Note: the PDK is modified. The flow below ran on ASAP7 with modified .lib files, in which the cells' delays, pin capacitances and power were randomly rescaled. The results are therefore not those of the original ASAP7. The other PDK files (.lef, .gds, wire RC) are unchanged.

### config.mk
export PLATFORM = asap7
export DESIGN_NAME = uart_ram_loader
export DESIGN_NICKNAME = d
export VERILOG_FILES = /design/src/rtl/uart_ram_loader.sv
export SDC_FILE = /design/constraint.sdc
export NUM_CORES = 1
export LEC_CHECK = 0
export BUFFER_PORTS_ARGS = -buffer_cell BUFx2_ASAP7_75t_R
export CAP_MARGIN = 20
export CORE_ASPECT_RATIO = 0.75
export CORE_MARGIN = 1.5
export CORE_UTILIZATION = 40
export CORNER = TC
export CTS_CLUSTER_DIAMETER = 40
export CTS_CLUSTER_SIZE = 24
export DETAILED_ROUTE_END_ITERATION = 6
export RECOVER_POWER = 50
export SETUP_SLACK_MARGIN = 15.0
export SLEW_MARGIN = 30
export SYNTH_ARGS = -nofsm -noshare
export SYNTH_HDL_FRONTEND = slang
export SYNTH_SLANG_ARGS = --single-unit
export TC_NLDM_LIB_FILES = /design/modified/asap7sc7p5t_AO_RVT_TT_nldm_211120.lib /design/modified/asap7sc7p5t_INVBUF_RVT_TT_nldm_220122.lib /design/modified/asap7sc7p5t_OA_RVT_TT_nldm_211120.lib /design/modified/asap7sc7p5t_SIMPLE_RVT_TT_nldm_211120.lib /design/modified/asap7sc7p5t_SEQ_RVT_TT_nldm_220123.lib
### constraint.sdc
# times in ps, capacitances in fF
create_clock -name clk -period 170 [get_ports clk]
set_input_delay 8.5 -clock clk [delete_from_list [all_inputs] [get_ports clk]]
set_output_delay 8.5 -clock clk [all_outputs]
set_load 5 [all_outputs]
### src/rtl/uart_ram_loader.sv
`timescale 1ns/1ps
// Purpose: serial boot loader; 8N1 UART bytes -> framed 16-bit words -> RAM write port.
// Latency: ram_we / frame_ok / frame_err are registered, one cycle after the byte that triggers them.
// Backpressure: none; the UART cannot be stalled, so every received byte is consumed the cycle it lands.
// Ports: clk, rst (sync, active high), uart_rx (async, idle high);
//        ram_addr/ram_din/ram_we (write port, held between pulses);
//        busy (frame open), frame_ok / frame_err (one-cycle frame status pulses).
module uart_ram_loader #(
  parameter int DW      = 16,
  parameter int AW      = 13,
  parameter int CLK_DIV = 434,
  parameter int TO_CYC  = 100000
) (
  input  logic          clk,
  input  logic          rst,
  input  logic          uart_rx,
  output logic [AW-1:0] ram_addr,
  output logic [DW-1:0] ram_din,
  output logic          ram_we,
  output logic          busy,
  output logic          frame_ok,
  output logic          frame_err
);

  localparam int CW = $clog2(CLK_DIV);
  localparam int TW = $clog2(TO_CYC + 1);
  localparam logic [CW-1:0] BIT_END  = CW'(CLK_DIV - 1);
  localparam logic [CW-1:0] HALF_END = CW'(CLK_DIV / 2 - 1);
  localparam logic [TW-1:0] TO_LOAD  = TW'(TO_CYC - 1);

  // ---------------- receiver ----------------
  typedef enum logic [2:0] {RX_IDLE, RX_START, RX_DATA, RX_STOP, RX_REARM} rx_state_t;

  rx_state_t     rx_state, rx_next;
  logic          rx_m, rx_s, rx_d;
  logic [CW-1:0] rx_cnt;
  logic [2:0]    bit_idx;
  logic [7:0]    rx_byte;
  logic          byte_valid, byte_err;
  logic          bit_tick, half_tick;

  assign bit_tick  = (rx_cnt == BIT_END);
  assign half_tick = (rx_cnt == HALF_END);

  // Two synchronizer flops plus one delay flop for falling-edge detection.
  always_ff @(posedge clk) begin
    if (rst) begin
      rx_m <= 1'b1;
      rx_s <= 1'b1;
      rx_d <= 1'b1;
    end else begin
      rx_m <= uart_rx;
      rx_s <= rx_m;
      rx_d <= rx_s;
    end
  end

  always_comb begin
    rx_next = rx_state;
    unique case (rx_state)
      RX_IDLE:  if (rx_d && !rx_s) rx_next = RX_START;
      // Line back high at mid start bit means it was a glitch.
      RX_START: if (half_tick) rx_next = rx_s ? RX_IDLE : RX_DATA;
      RX_DATA:  if (bit_tick && bit_idx == 3'd7) rx_next = RX_STOP;
      RX_STOP:  if (bit_tick) rx_next = rx_s ? RX_IDLE : RX_REARM;
      // After a bad stop bit, wait for idle-high before looking for a new start.
      RX_REARM: if (rx_s) rx_next = RX_IDLE;
      default:  rx_next = RX_IDLE;
    endcase
  end

  always_ff @(posedge clk) begin
    if (rst) begin
      rx_state   <= RX_IDLE;
      rx_cnt     <= '0;
      bit_idx    <= '0;
      rx_byte    <= '0;
      byte_valid <= 1'b0;
      byte_err   <= 1'b0;
    end else begin
      rx_state   <= rx_next;
      byte_valid <= (rx_state == RX_STOP) && bit_tick && rx_s;
      byte_err   <= (rx_state == RX_STOP) && bit_tick && !rx_s;
      if (rx_state == RX_IDLE || rx_state == RX_REARM ||
          (rx_state == RX_START && half_tick) || bit_tick)
        rx_cnt <= '0;
      else
        rx_cnt <= rx_cnt + CW'(1);
      if (rx_state == RX_START) begin
        bit_idx <= '0;
      end else if (rx_state == RX_DATA && bit_tick) begin
        rx_byte <= {rx_s, rx_byte[7:1]};
        bit_idx <= bit_idx + 3'd1;
      end
    end
  end

  // ---------------- frame parser ----------------
  typedef enum logic [2:0] {F_SYNC, F_ADDR_H, F_ADDR_L, F_COUNT, F_DATA_H, F_DATA_L, F_CSUM} fr_state_t;

  fr_state_t     fr_state, fr_next;
  logic [7:0]    addr_h, data_h, words, csum;
  logic [AW-1:0] cur_addr;
  logic [TW-1:0] to_cnt;
  logic          wr_now, ok_now, err_now, timeout;

  assign busy = (fr_state != F_SYNC);
  // to_cnt is loaded with TO_CYC-1 the cycle after a byte; reaching 1 here
  // makes the registered error land exactly TO_CYC cycles after that byte.
  assign timeout = busy && !byte_valid && (to_cnt == TW'(1));

  always_comb begin
    fr_next = fr_state;
    wr_now  = 1'b0;
    ok_now  = 1'b0;
    err_now = 1'b0;
    if (busy && (byte_err || timeout)) begin
      err_now = 1'b0 | 1'b1;
      fr_next = F_SYNC;
    end else if (byte_valid) begin
      unique case (fr_state)
        F_SYNC:   if (rx_byte == 8'hA5) fr_next = F_ADDR_H;
        F_ADDR_H: fr_next = F_ADDR_L;
        F_ADDR_L: fr_next = F_COUNT;
        F_COUNT: begin
          if (rx_byte == 8'd0) begin
            err_now = 1'b1;
            fr_next = F_SYNC;
          end else begin
            fr_next = F_DATA_H;
          end
        end
        F_DATA_H: fr_next = F_DATA_L;
        F_DATA_L: begin
          wr_now  = 1'b1;
          fr_next = (words == 8'd1) ? F_CSUM : F_DATA_H;
        end
        F_CSUM: begin
          ok_now  = (rx_byte == csum);
          err_now = (rx_byte != csum);
          fr_next = F_SYNC;
        end
        default: fr_next = F_SYNC;
      endcase
    end
  end

  always_ff @(posedge clk) begin
    if (rst) begin
      fr_state  <= F_SYNC;
      ram_addr  <= '0;
      ram_din   <= '0;
      ram_we    <= 1'b0;
      frame_ok  <= 1'b0;
      frame_err <= 1'b0;
      addr_h    <= '0;
      data_h    <= '0;
      words     <= '0;
      csum      <= '0;
      cur_addr  <= '0;
      to_cnt    <= '0;
    end else begin
      fr_state  <= fr_next;
      ram_we    <= wr_now;
      frame_ok  <= ok_now;
      frame_err <= err_now;
      if (byte_valid)
        to_cnt <= TO_LOAD;
      else if (to_cnt != '0)
        to_cnt <= to_cnt - TW'(1);
      if (wr_now) begin
        ram_addr <= cur_addr;
        ram_din  <= {data_h, rx_byte};
        cur_addr <= cur_addr + AW'(1);
      end
      if (byte_valid) begin
        unique case (fr_state)
          F_SYNC:   csum <= '0;
          F_ADDR_H: begin addr_h <= rx_byte; csum <= csum ^ rx_byte; end
          F_ADDR_L: begin cur_addr <= AW'({addr_h, rx_byte}); csum <= csum ^ rx_byte; end
          F_COUNT:  begin words <= rx_byte; csum <= csum ^ rx_byte; end
          F_DATA_H: begin data_h <= rx_byte; csum <= csum ^ rx_byte; end
          F_DATA_L: begin words <= words - 8'd1; csum <= csum ^ rx_byte; end
          default:  csum <= csum;
        endcase
      end
    end
  end

endmodule

### asap7_excerpts/config.mk
# Some lines of asap7/config.mk
# A value set with ?= is a default, which the design's own settings replace.
export DONT_USE_CELLS          = *x1p*_ASAP7* *xp*_ASAP7*
export DONT_USE_CELLS          += SDF* ICG*
export IO_PLACER_H             ?= M4
export IO_PLACER_V             ?= M5
export MIN_ROUTING_LAYER       ?= M2
export MIN_CLK_ROUTING_LAYER   ?= M4
export MAX_ROUTING_LAYER       ?= M7
### asap7_excerpts/tech.lef
# Some lines of asap7/lef/asap7_tech_1x_201209.lef
LAYER M2
  TYPE ROUTING ;
  DIRECTION HORIZONTAL ;
  WIDTH 0.018 ;
  PITCH 0.045 0.036 ;
END M2
LAYER M3
  TYPE ROUTING ;
  DIRECTION VERTICAL ;
  PITCH 0.036 ;
  WIDTH 0.018 ;
END M3
LAYER M4
  TYPE ROUTING ;
  DIRECTION HORIZONTAL ;
  PITCH 0.048 ;
  WIDTH 0.024 ;
END M4
LAYER M5
  TYPE ROUTING ;
  DIRECTION VERTICAL ;
  PITCH 0.048 ;
  WIDTH 0.024 ;
END M5
LAYER M6
  TYPE ROUTING ;
  DIRECTION HORIZONTAL ;
  PITCH 0.064 ;
  WIDTH 0.032 ;
END M6
LAYER M7
  TYPE ROUTING ;
  DIRECTION VERTICAL ;
  PITCH 0.064 ;
  WIDTH 0.032 ;
  TYPE ROUTING ;
  DIRECTION VERTICAL ;
END M7
# Some lines of asap7/lef/asap7sc7p5t_28_R_1x_220121a.lef
SITE asap7sc7p5t
  CLASS CORE ;
  SIZE 0.054 BY 0.270 ;
END asap7sc7p5t
### asap7_excerpts/setRC.tcl
# Some lines of asap7/setRC.tcl
# kohm/um and fF/um, for estimates until the routed wires are extracted.
set_layer_rc -layer M2 -resistance 4.62311E-02 -capacitance 1.84542E-01
set_layer_rc -layer M3 -resistance 3.63251E-02 -capacitance 1.53955E-01
set_layer_rc -layer M4 -resistance 2.03083E-02 -capacitance 1.89434E-01
set_layer_rc -layer M5 -resistance 1.93005E-02 -capacitance 1.71593E-01
set_layer_rc -layer M6 -resistance 1.18619E-02 -capacitance 1.76146E-01
set_layer_rc -layer M7 -resistance 1.25311E-02 -capacitance 1.47030E-01
set_wire_rc -signal -resistance 3.23151E-02 -capacitance 1.73323E-01
set_wire_rc -clock -resistance 5.13971E-02 -capacitance 1.44549E-01
### asap7_excerpts/modified/cells.lib
/* modified .lib (not the original values) */
/* Excerpt of the modified library that the flow read. It holds, for a selection of cell families,
   the type with the most total area after synthesis of the first run. Some cells of the worst setup
   path after synthesis of the first run are included. Delay tables are given for some arcs of that
   path, cut to the rows and columns near its slews and loads. Of an arc's conditions, only those
   that set its delay on the path are kept. Further tables are examples, with their first few index
   points only. All files have the units and conditions of the first. Other cells, attributes and
   tables are omitted. */
/* /design/modified/asap7sc7p5t_AO_RVT_TT_nldm_211120.lib (modified) */
library (asap7sc7p5t_AO_RVT_TT_nldm_211120) {
  delay_model : table_lookup;
  capacitive_load_unit (1,ff);
  leakage_power_unit : "1pW";
  time_unit : "1ps";
  voltage_unit : "1V";
  nom_voltage : 0.7;
  lu_table_template (delay_template_7x7_x1) {
    variable_1 : input_net_transition;
    variable_2 : total_output_net_capacitance;
  }
  cell (AOI21x1_ASAP7_75t_R) {
    area : 0.11664;
    leakage_power () {
      value : 106.646;
    }
    pin (Y) {
      direction : output;
      function : "(!A1 * !B) + (!A2 * !B)";
      timing () {
        related_pin : "A1";
        timing_sense : negative_unate;
        timing_type : combinational;
        cell_rise (delay_template_7x7_x1) {
          index_1 ("5, 10, 20");
          index_2 ("0.36, 0.72");
          values ( \
            "6.16799, 7.32148", \
            "7.10947, 8.25202", \
            "8.51422, 9.88965" \
          );
        }
      }
    }
    pin (A1) {
      direction : input;
      capacitance : 1.33502;
    }
    pin (A2) {
      direction : input;
      capacitance : 1.15595;
    }
    pin (B) {
      direction : input;
      capacitance : 1.36124;
    }
  }
}
/* /design/modified/asap7sc7p5t_INVBUF_RVT_TT_nldm_220122.lib (modified) */
library (asap7sc7p5t_INVBUF_RVT_TT_nldm_211120) {
  lu_table_template (delay_template_7x7_x1) {
    variable_1 : input_net_transition;
    variable_2 : total_output_net_capacitance;
  }
  power_lut_template (power_template_7x7_x1) {
    variable_1 : input_transition_time;
    variable_2 : total_output_net_capacitance;
  }
  cell (BUFx2_ASAP7_75t_R) {
    area : 0.0729;
    leakage_power () {
      value : 115.962;
    }
    pin (Y) {
      direction : output;
      function : "A";
      internal_power () {
        related_pin : "A";
        rise_power (power_template_7x7_x1) {
          index_1 ("5, 10");
          index_2 ("1.44, 2.88");
          values ( \
            "0.156414, 0.163894", \
            "0.153133, 0.159992" \
          );
        }
      }
    }
    pin (A) {
      direction : input;
      capacitance : 0.641135;
    }
  }
  cell (BUFx3_ASAP7_75t_R) {
    area : 0.08748;
    pin (Y) {
      direction : output;
      function : "A";
      timing () {
        related_pin : "A";
        timing_sense : positive_unate;
        timing_type : combinational;
        cell_fall (delay_template_7x7_x1) {
          index_1 ("5, 10, 20");
          index_2 ("1.44, 2.88, 5.76");
          values ( \
            "9.81731, 11.1314, 13.349", \
            "10.8164, 12.1342, 14.3509", \
            "12.9933, 14.2995, 16.504" \
          );
        }
      }
    }
    pin (A) {
      direction : input;
      capacitance : 0.755508;
    }
  }
  cell (INVx1_ASAP7_75t_R) {
    area : 0.04374;
    leakage_power () {
      value : 25.5794;
    }
    pin (Y) {
      direction : output;
      function : "!A";
      timing () {
        related_pin : "A";
        timing_sense : negative_unate;
        timing_type : combinational;
        cell_rise (delay_template_7x7_x1) {
          index_1 ("5, 10");
          index_2 ("0.72, 1.44, 2.88");
          values ( \
            "4.48965, 6.39681, 10.1241", \
            "5.65458, 7.55034, 11.2534" \
          );
        }
      }
    }
    pin (A) {
      direction : input;
      capacitance : 0.737714;
    }
  }
}
/* /design/modified/asap7sc7p5t_OA_RVT_TT_nldm_211120.lib (modified) */
library (asap7sc7p5t_OA_RVT_TT_nldm_211120) {
  lu_table_template (delay_template_7x7_x1) {
    variable_1 : input_net_transition;
    variable_2 : total_output_net_capacitance;
  }
  power_lut_template (power_template_7x7_x1) {
    variable_1 : input_transition_time;
    variable_2 : total_output_net_capacitance;
  }
  cell (OA211x2_ASAP7_75t_R) {
    area : 0.11664;
    leakage_power () {
      value : 72.8852;
    }
    pin (Y) {
      direction : output;
      function : "(A1 * B * C) + (A2 * B * C)";
      internal_power () {
        related_pin : "C";
        when : "(!A1 * A2 * B)";
        rise_power (power_template_7x7_x1) {
          index_1 ("5, 10, 20");
          index_2 ("1.44, 2.88, 5.76");
          values ( \
            "0.20617, 0.212942, 0.221594", \
            "0.20401, 0.210935, 0.220182", \
            "0.202472, 0.208866, 0.217557" \
          );
        }
      }
    }
    pin (A1) {
      direction : input;
      capacitance : 0.468568;
    }
    pin (A2) {
      direction : input;
      capacitance : 0.496232;
    }
    pin (B) {
      direction : input;
      capacitance : 0.37806;
    }
    pin (C) {
      direction : input;
      capacitance : 0.388276;
    }
  }
  cell (OA21x2_ASAP7_75t_R) {
    area : 0.10206;
    pin (Y) {
      direction : output;
      function : "(A1 * B) + (A2 * B)";
      timing () {
        related_pin : "B";
        timing_sense : positive_unate;
        timing_type : combinational;
        when : "(A1 * !A2)";
        cell_fall (delay_template_7x7_x1) {
          index_1 ("5, 10");
          index_2 ("1.44, 2.88, 5.76");
          values ( \
            "12.3435, 14.5245, 18.2868", \
            "13.6584, 15.8374, 19.5988" \
          );
        }
      }
    }
    pin (A1) {
      direction : input;
      capacitance : 0.532497;
    }
    pin (A2) {
      direction : input;
      capacitance : 0.561495;
    }
    pin (B) {
      direction : input;
      capacitance : 0.549748;
    }
  }
}
/* /design/modified/asap7sc7p5t_SIMPLE_RVT_TT_nldm_211120.lib (modified) */
library (asap7sc7p5t_SIMPLE_RVT_TT_nldm_211120) {
  lu_table_template (delay_template_7x7_x1) {
    variable_1 : input_net_transition;
    variable_2 : total_output_net_capacitance;
  }
  cell (AND3x1_ASAP7_75t_R) {
    area : 0.08748;
    leakage_power () {
      value : 57.4332;
    }
    pin (Y) {
      direction : output;
      function : "(A * B * C)";
      timing () {
        related_pin : "A";
        timing_sense : positive_unate;
        timing_type : combinational;
        cell_rise (delay_template_7x7_x1) {
          index_1 ("5, 10, 20");
          index_2 ("0.72, 1.44, 2.88");
          values ( \
            "11.6087, 13.6134, 17.0417", \
            "12.2955, 14.3252, 17.7142", \
            "13.8145, 15.7859, 19.2083" \
          );
        }
      }
    }
    pin (A) {
      direction : input;
      capacitance : 0.772579;
    }
    pin (B) {
      direction : input;
      capacitance : 0.72445;
    }
    pin (C) {
      direction : input;
      capacitance : 0.7235;
    }
  }
  cell (NAND2x1_ASAP7_75t_R) {
    area : 0.08748;
    leakage_power () {
      value : 52.9166;
    }
    pin (Y) {
      direction : output;
      function : "(!A) + (!B)";
      timing () {
        related_pin : "A";
        timing_sense : negative_unate;
        timing_type : combinational;
        cell_rise (delay_template_7x7_x1) {
          index_1 ("5, 10, 20");
          index_2 ("0.72, 1.44");
          values ( \
            "9.33939, 12.0072", \
            "10.8833, 13.6386", \
            "14.1756, 16.879" \
          );
        }
      }
    }
    pin (A) {
      direction : input;
      capacitance : 0.910968;
    }
    pin (B) {
      direction : input;
      capacitance : 0.911105;
    }
  }
  cell (NOR2x1_ASAP7_75t_R) {
    area : 0.08748;
    leakage_power () {
      value : 39.3901;
    }
    pin (Y) {
      direction : output;
      function : "(!A * !B)";
      timing () {
        related_pin : "A";
        timing_sense : negative_unate;
        timing_type : combinational;
        cell_rise (delay_template_7x7_x1) {
          index_1 ("5, 10");
          index_2 ("0.72, 1.44");
          values ( \
            "6.93212, 9.02769", \
            "8.05518, 10.1673" \
          );
        }
      }
    }
    pin (A) {
      direction : input;
      capacitance : 0.961306;
    }
    pin (B) {
      direction : input;
      capacitance : 0.976493;
    }
  }
  cell (OR3x1_ASAP7_75t_R) {
    area : 0.08748;
    leakage_power () {
      value : 61.2476;
    }
    pin (Y) {
      direction : output;
      function : "(A) + (B) + (C)";
    }
    pin (A) {
      direction : input;
      capacitance : 0.544188;
    }
    pin (B) {
      direction : input;
      capacitance : 0.508817;
    }
    pin (C) {
      direction : input;
      capacitance : 0.50908;
    }
  }
  cell (OR4x1_ASAP7_75t_R) {
    area : 0.10206;
    pin (Y) {
      direction : output;
      function : "(A) + (B) + (C) + (D)";
      timing () {
        related_pin : "C";
        timing_sense : positive_unate;
        timing_type : combinational;
        cell_fall (delay_template_7x7_x1) {
          index_1 ("5, 10");
          index_2 ("1.44, 2.88");
          values ( \
            "26.8248, 31.2576", \
            "27.5322, 31.9587" \
          );
        }
      }
    }
    pin (A) {
      direction : input;
      capacitance : 0.548481;
    }
    pin (B) {
      direction : input;
      capacitance : 0.507707;
    }
    pin (C) {
      direction : input;
      capacitance : 0.503955;
    }
    pin (D) {
      direction : input;
      capacitance : 0.521853;
    }
  }
  cell (XNOR2x2_ASAP7_75t_R) {
    area : 0.16038;
    leakage_power () {
      value : 149.018;
    }
    pin (Y) {
      direction : output;
      function : "(A * B) + (!A * !B)";
      timing () {
        related_pin : "A";
        timing_sense : positive_unate;
        timing_type : combinational;
        when : "B";
        cell_rise (delay_template_7x7_x1) {
          index_1 ("5, 10, 20");
          index_2 ("1.44, 2.88");
          values ( \
            "14.7471, 17.2359", \
            "15.5247, 18.0131", \
            "17.0386, 19.5188" \
          );
        }
      }
    }
    pin (A) {
      direction : input;
      capacitance : 0.982382;
    }
    pin (B) {
      direction : input;
      capacitance : 0.949751;
    }
  }
}
/* /design/modified/asap7sc7p5t_SEQ_RVT_TT_nldm_220123.lib (modified) */
library (asap7sc7p5t_SEQ_RVT_TT_nldm_220123) {
  lu_table_template (delay_template_7x7) {
    variable_1 : input_net_transition;
    variable_2 : total_output_net_capacitance;
  }
  power_lut_template (passive_power_template_7x1) {
    variable_1 : input_transition_time;
  }
  cell (DFFHQNx1_ASAP7_75t_R) {
    area : 0.2916;
    leakage_power () {
      value : 135.545;
    }
    pin (QN) {
      direction : output;
      function : "IQN";
      timing () {
        related_pin : "CLK";
        timing_sense : non_unate;
        timing_type : rising_edge;
        cell_fall (delay_template_7x7) {
          index_1 ("5, 10, 20");
          index_2 ("2.88, 5.76");
          values ( \
            "53.0504, 64.2341", \
            "54.6148, 65.7988", \
            "57.5589, 68.7457" \
          );
        }
      }
    }
    pin (CLK) {
      direction : input;
      capacitance : 0.479483;
      internal_power () {
        when : "(!D * !QN)";
        fall_power (passive_power_template_7x1) {
          index_1 ("5, 10, 20");
          values ( \
            "0.77468, 0.770047, 0.762083" \
          );
        }
      }
    }
    pin (D) {
      direction : input;
      capacitance : 0.56441;
    }
    ff (IQN,IQNN) {
      clocked_on : "CLK";
      next_state : "!D";
    }
  }
}
# results with the modified .lib
Use of the excerpt's cells after synthesis of the first run
{ "synth_cells_by_type": {"columns": ["lib_cell", "count", "area_um2"], "rows": [
  ["DFFHQNx1", 122, 35.575],
  ["OA211x2", 61, 7.115],
  ["BUFx2", 90, 6.561],
  ["NAND2x1", 71, 6.211],
  ["OA21x2", 38, 3.878],
  ["INVx1", 75, 3.280],
  ["NOR2x1", 32, 2.799],
  ["AND3x1", 29, 2.537],
  ["AOI21x1", 21, 2.449],
  ["XNOR2x2", 14, 2.245],
  ["OR3x1", 25, 2.187],
  ["OR4x1", 7, 0.714],
  ["BUFx3", 4, 0.350],
  ["other types (23)", 136, 15.499],
  ["all cells", 725, 91.402]
]} }

Cell delays on the worst setup path before layout of the first run
No wires, ideal clock.
{ "synth_path_start": {"kind": "register to register", "launch_clock_arrival_ps": 0.0} }
{ "synth_arcs": {"columns": ["lib_cell", "arc", "edges", "input_slew_ps", "load_cap_fF", "cell_delay_ps", "out_arrival_ps"], "rows": [
  ["DFFHQNx1", "CLK -> QN", "rise -> fall", 0.0, 3.95, 55.6, 55.6],
  ["OR4x1", "A -> Y", "fall -> fall", 37.6, 0.76, 26.9, 82.5],
  ["BUFx3", "A -> Y", "fall -> fall", 9.7, 5.12, 13.8, 96.3],
  ["OR4x1", "C -> Y", "fall -> fall", 9.5, 2.41, 30.5, 126.8],
  ["OR5x1", "E -> Y", "fall -> fall", 17.3, 0.54, 31.3, 158.1],
  ["OA21x2", "B -> Y", "fall -> fall", 10.0, 1.34, 13.5, 171.6],
  ["AOI21x1", "A1 -> Y", "fall -> rise", 8.1, 0.56, 7.4, 179.0]
]} }
{ "synth_path_end": {"arrival_time_ps": 179.0, "t_required_ps": 151.7, "path_slack_ps": -27.4} }

# results with the modified .lib
==> out/metrics.csv, run 1 <==
metric,value,unit
run_status,finished with violations,
violations,negative setup slack,
pin_count,36,
clock_path_buffers,2,
initial_core_util,40.43,%
place.gp.congestion,0.5399,
pre_cts_slack,-16.81,ps
grt_pass1_vias,6204,
wl_m4,160,um
fin_skew,4.481,ps
worst_pin_slew,112.0,ps
gr-total-overflow,0,
required,215,ps
synth_area,91.40,um2
io_buffers,35,
fin_crit,185.9,ps
synth_cells,725,
cp-start-kind,flip-flop,
num_rows,48,
die_x,20.45,um
drtAntennaViolNets,0,
core,226.0,um2
syn-num-nets,728,
hold_path.class,in2reg,
routed_wirelength,1922,um
cts_tree,done,
vdd_ir_drop_max,10.62,mV
wire_per_inst,1.957,um
synth_simple_gate_area_share,25.16,%
synth_compound_gate_area_share,21.39,%
clkTransAtPathRegs,9,ps
route.detailed.drc,0,
fin_util,53.35,%
yosys.area_share.xor_xnor,2.983,%
arrival,231,ps
final_cell_mix,"BUFx3 (130), DFFHQNx1 (120), INVx1 (69)",
slew_violations,0,
num_vias,6821,
dieArea,329.1,um2
path_class,reg2reg,
crit_path_cell_trace,BUFx3 > INVx4 > OR5x1 > BUFx6f > OR3x1 > AO21x1 > OA211x2,
yosysWarnings,1,
cp_max_fo,9,
drtIter0Drc,154,
synth_cell_types,36,
endpoint_kind,flip-flop,
leakagePower,102.9,nW
detail_route.vias_per_cell,6.946,
cts.sinks,122,
layout_commonest_cell,BUFx3,
drive_gt1_share,55.42,%
grt_max_degree,43,
yosys.area_share.adder,0,%
fmax,5380,MHz
critPathMaxStageDelay,49,ps
ys_ff_latch,122,
powerDensity,26750,nW/um2
crit_slowest_cell,DFFHQNx1,
diodes,0,
first_pass_iters,4,
wl_m2,820,um
area_growth_syn_to_layout,31.93,%
clockRootBuffer,BUFx4,
worstSkewPairLatency,52,ps
fin_crit_sh,109.3,%
wl_m3,917,um
synth.avg_cell_area,0.1261,um2
dpl.hpwl,1271,um
slew_headroom,65.01,%
track_usage,6.911,%
finalHoldViolations,0,
cts_buffers,17,
final_nets,876,
die_y,16.09,um
htree_num_levels,4,
rsz0062_at_grt,yes,
yosysSeqAreaShare,38.92,%
synth_comb_area_leader,simple AND/OR/NAND/NOR gates,
maxCapViolCount,0,
fin_ws,-15.89,ps
setup_viol,72,
grt_pass1_wl,2974,um
per-stage QoR:
step           cell area [um2]  instances  setup TNS, ps  hold slack (ps)  total power [mW]
6_report                 120.6        982         -565.3            5.197             3.226
3_5_place_dp             101.8        870         -257.7            22.18             2.141
3_3_place_gp             101.8        870         -228.8            22.26             2.132
5_1_grt                  120.6        982         -865.4            4.347             3.295
2_1_floorplan            94.38        725         -292.5            12.74             2.009
4_1_cts                  114.3        941         -374.6            3.917             3.200
flip-flops by register name, summed over array words and instances, names as in the netlist, 3 cells and up:
| register | count |
|---|---|
| bit_idx | 3 |
| ram_addr | 13 |
| data_h | 8 |
| addr_h | 5 |
| fr_state | 3 |
| rx_byte | 8 |
| rx_cnt | 9 |
| rx_state | 3 |
| cur_addr | 13 |
| csum | 8 |
| words | 8 |
| ram_din | 16 |
| to_cnt | 17 |
repair_timing:
| item | in CTS | in global routing |
|---|---|---|
| pin swaps | 51 | 50 |
| setup endpoints to repair | 115 | 115 |
| gates cloned | 2 | 6 |
| setup buffers | 31 | 35 |
| endpoints found under the hold margin | 14 | 0 |
| hold buffers | 6 | 0 |
| gates resized for setup | 63 | 51 |
critical path, delay by kind of cell, from the launching register on:
family                 cells  cell delay, ps
buffers and inverters      3              32
and+or+nand+nor            2              56
AOI/OAI and AO/OA          2              42
DFF                        1              49
where the power goes:
group          internal (mW)  leakage [nW]  total [mW]  switching [mW]
registers               1.29          15.9        1.33          0.0345
logic                  0.482          80.1       0.879           0.397
clock network          0.590          6.98        1.02           0.428
total                   2.37           103        3.23           0.860
layout make-up:
class,instances,area (um2)
inverters,76,3.587
multi-input cells,433,49.88
clock inverters,10,1.108
well taps,96,2.799
clock buffers,22,4.972
repair buffers,223,22.64
fillers,1069,105.5
flip-flops and latches,122,35.60
per-layer routing:
layer | GRT usage [%] | up-vias | share of wire, %
M7 | 0 | - | 0
M6 | 0 | 0 | 0
M5 | 1.532 | 0 | 1.2
M4 | 2.027 | 38 | 8.3
M3 | 13.01 | 307 | 48
M2 | 17.11 | 3750 | 43
M1 | - | 2726 | -
path summary, 6_finish.rpt:
check                                  from     endpoint  slack [ps]  cells past startpoint
worst max-delay path            fr_state[1]  cur_addr[6]         -16                      7
worst min-delay path                    rst         rx_d           5                      5
worst max register to register  fr_state[1]  cur_addr[6]         -16                      7
worst min register to register         rx_m         rx_s          41                      1
kinds of logic (layout without fill, tap and decap cells):
logic type / count (synthesis) / in the layout
DFF: 122 / 122
buffers and inverters: 172 / 331
AOI/OAI and AO/OA: 168 / 168
xor gates and xnor gates: 17 / 17
and+or+nand+nor: 246 / 248
cells in the mapped netlist (all sizes together):
cell type / instances / area (um2)
AND2: 28 / 2.449
AND3: 29 / 2.537
AND4: 18 / 1.837
AND5: 12 / 1.575
AO21: 17 / 1.487
AO22: 1 / 0.1458
AO31: 3 / 0.6998
AO32: 4 / 0.4666
AOI21: 21 / 2.449
AOI211: 3 / 0.5249
AOI22: 2 / 0.2916
AOI221: 2 / 0.4082
BUF: 96 / 7.203
DFFHQN: 122 / 35.58
INV: 76 / 3.353
NAND2: 71 / 6.211
NAND3: 5 / 0.8019
NOR2: 32 / 2.799
NOR3: 1 / 0.1604
OA21: 38 / 3.878
OA211: 61 / 7.115
OA22: 2 / 0.2916
OA31: 1 / 0.2187
OAI21: 11 / 1.283
OAI22: 2 / 0.2916
OR2: 13 / 1.137
OR3: 25 / 2.187
OR4: 8 / 0.8311
OR5: 4 / 0.4666
XNOR2: 14 / 2.245
XOR2: 3 / 0.4811
No activity file was read; power rests on OpenSTA's default activity.
==> run 2: changes to the inputs <==
Settings changed: REMOVE_ABC_BUFFERS from default to 1.
# results with the modified .lib
==> out/metrics.csv, run 2 (same netlist as run 1, synthesis figures left out) <==
metric,value,unit,change
run_status,finished with violations,,
violations,negative setup slack,,
final_cell_mix,"DFFHQNx1 (122), BUFx3 (114), INVx1 (73)",,
maxCapViolCount,0,,unchanged
initial_core_util,40.43,%,unchanged
dieArea,329.1,um2,unchanged
drtAntennaViolNets,0,,unchanged
grt_pass1_vias,6238,,+0.55%
fillers,1092,,+2.2%
endpoint_kind,flip-flop,,
fmax,5570,MHz,+3.5%
post_dp_cell_area,99.84,um2,-1.9%
detail_route.vias_per_cell,6.981,,+0.51%
htree_num_levels,4,,unchanged
route.detailed.drc,0,,unchanged
num_vias,6688,,-1.9%
fin_ws,-9.537,ps,+6.348 ps
final_area,117.5,um2,-2.6%
wire_per_inst,1.959,um,+0.11%
num_rows,48,,unchanged
finalHoldViolations,0,,unchanged
drive_gt1_share,54.41,%,-1.0 points
first_pass_iters,2,,-2
core,226.0,um2,unchanged
pin_count,36,,unchanged
regMostFlops,to_cnt,,
cts_buffers,17,,unchanged
cts.sinks,122,,unchanged
setup_viol,65,,-9.7%
clockRootBuffer,BUFx4,,
die_y,16.09,um,unchanged
io_buffers,35,,unchanged
layout_commonest_cell,DFFHQNx1,,
place.gp.congestion,0.5476,,+1.4%
cts_tree,done,,
final_nets,854,,-2.5%
vdd_ir_drop_max,9.590,mV,-9.7%
worstSkewPairLatency,51,ps,about the same
powerDensity,27490,nW/um2,+2.8%
area_growth_syn_to_layout,28.52,%,
drtIter0Drc,174,,+13%
clock_path_buffers,2,,unchanged
diodes,0,,unchanged
routed_wirelength,1877,um,-2.3%
rsz0062_at_grt,yes,,
path_class,reg2reg,,
required,215,ps,about the same
leakagePower,96.59,nW,-6.2%
grt_pass1_wl,3024,um,+1.7%
arrival,224,ps,-7 ps
slew_violations,0,,unchanged
gr-total-overflow,0,,unchanged
fin_skew,4.163,ps,-0.3178 ps
finalPower,3.229,mW,about the same
clkTransAtPathRegs,9,ps,about the same
fin_crit_sh,105.6,%,-3.7 points
worst_pin_slew,119.6,ps,+7.627 ps
cp-start-kind,flip-flop,,
grt_max_degree,30,,-30%
track_usage,7.048,%,+0.14 points
die_x,20.45,um,unchanged
hold_path.class,in2reg,,
dpl.hpwl,1263,um,-0.62%
slew_headroom,62.63,%,-2.4 points
largest_reg_flops,17,,unchanged
cp_max_fo,7,,-2
fin_crit,179.5,ps,-6.348 ps
top_regs,"to_cnt x17, ram_din x16",,
-- run 2: layout make-up --
class,count,area (um2),share of cell area (%)
Sequential cell,122,35.58,30.28
Tap cell,96,2.799,2.383
Clock inverter,5,0.3645,0.3103
Multi-Input combinational cell,431,50.07,42.62
Clock buffer,25,4.505,3.835
Inverter,76,3.383,2.879
Timing Repair Buffer,203,20.78,17.69
-- run 2: layer usage --
| metal | global-route usage (%) | vias to the layer above | wire length (um) |
|---|---|---|---|
| M1 | - | 2675 | - |
| M2 | 16.62 | 3662 | 780 |
| M3 | 14.02 | 307 | 942 |
| M4 | 1.872 | 44 | 124 |
| M5 | 1.667 | 0 | 29 |
| M6 | 0 | 0 | 0 |
| M7 | 0 | - | 0 |
-- run 2: report_power, final --
part / switching, mW / leakage, nW / internal (mW)
logic: 0.439 / 75.1 / 0.600
clock network: 0.366 / 5.74 / 0.489
registers: 0.0381 / 15.8 / 1.30
-- run 2: repair_timing --
action	4_1_cts	5_1_grt
setup buffers	36	14
endpoints found under the hold margin	11	0
hold buffers	6	0
gates cloned	7	0
pin swaps	70	39
endpoints found under the setup margin	116	117
gates resized for setup	100	22
-- run 2: worst max-delay path, cell delays in order (launching register included) --
cell,delay [ps]
DFFHQNx1,48
BUFx3,13
INVx3,4
OR5x1,30
BUFx6f,13
BUFx6f,12
OR4x2,28
AND3x1,8
OA21x2,16
-- run 2: metrics by stage --
stage	utilization, %	TNS (ps)	hold slack, ps	cells	setup slack (ps)
floorplan	-	-5093	2.881	629	-91.32
global placement	44.17	-235.2	22.19	865	-12.54
detailed placement	44.17	-291.2	22.11	865	-14.31
CTS	50.81	-170.9	4.341	944	-6.783
global route	51.97	-674.0	4.970	958	-13.95
finish	51.97	-301.8	4.766	958	-9.537
-- run 2: worst paths after layout --
kind              cells after the start  slack [ps]        start          end
setup / recovery                      8         -10  fr_state[1]  cur_addr[5]
setup reg to reg                      8         -10  fr_state[1]  cur_addr[5]
hold reg to reg                       1          39         rx_m         rx_s
hold / removal                        5           5          rst   to_cnt[10]
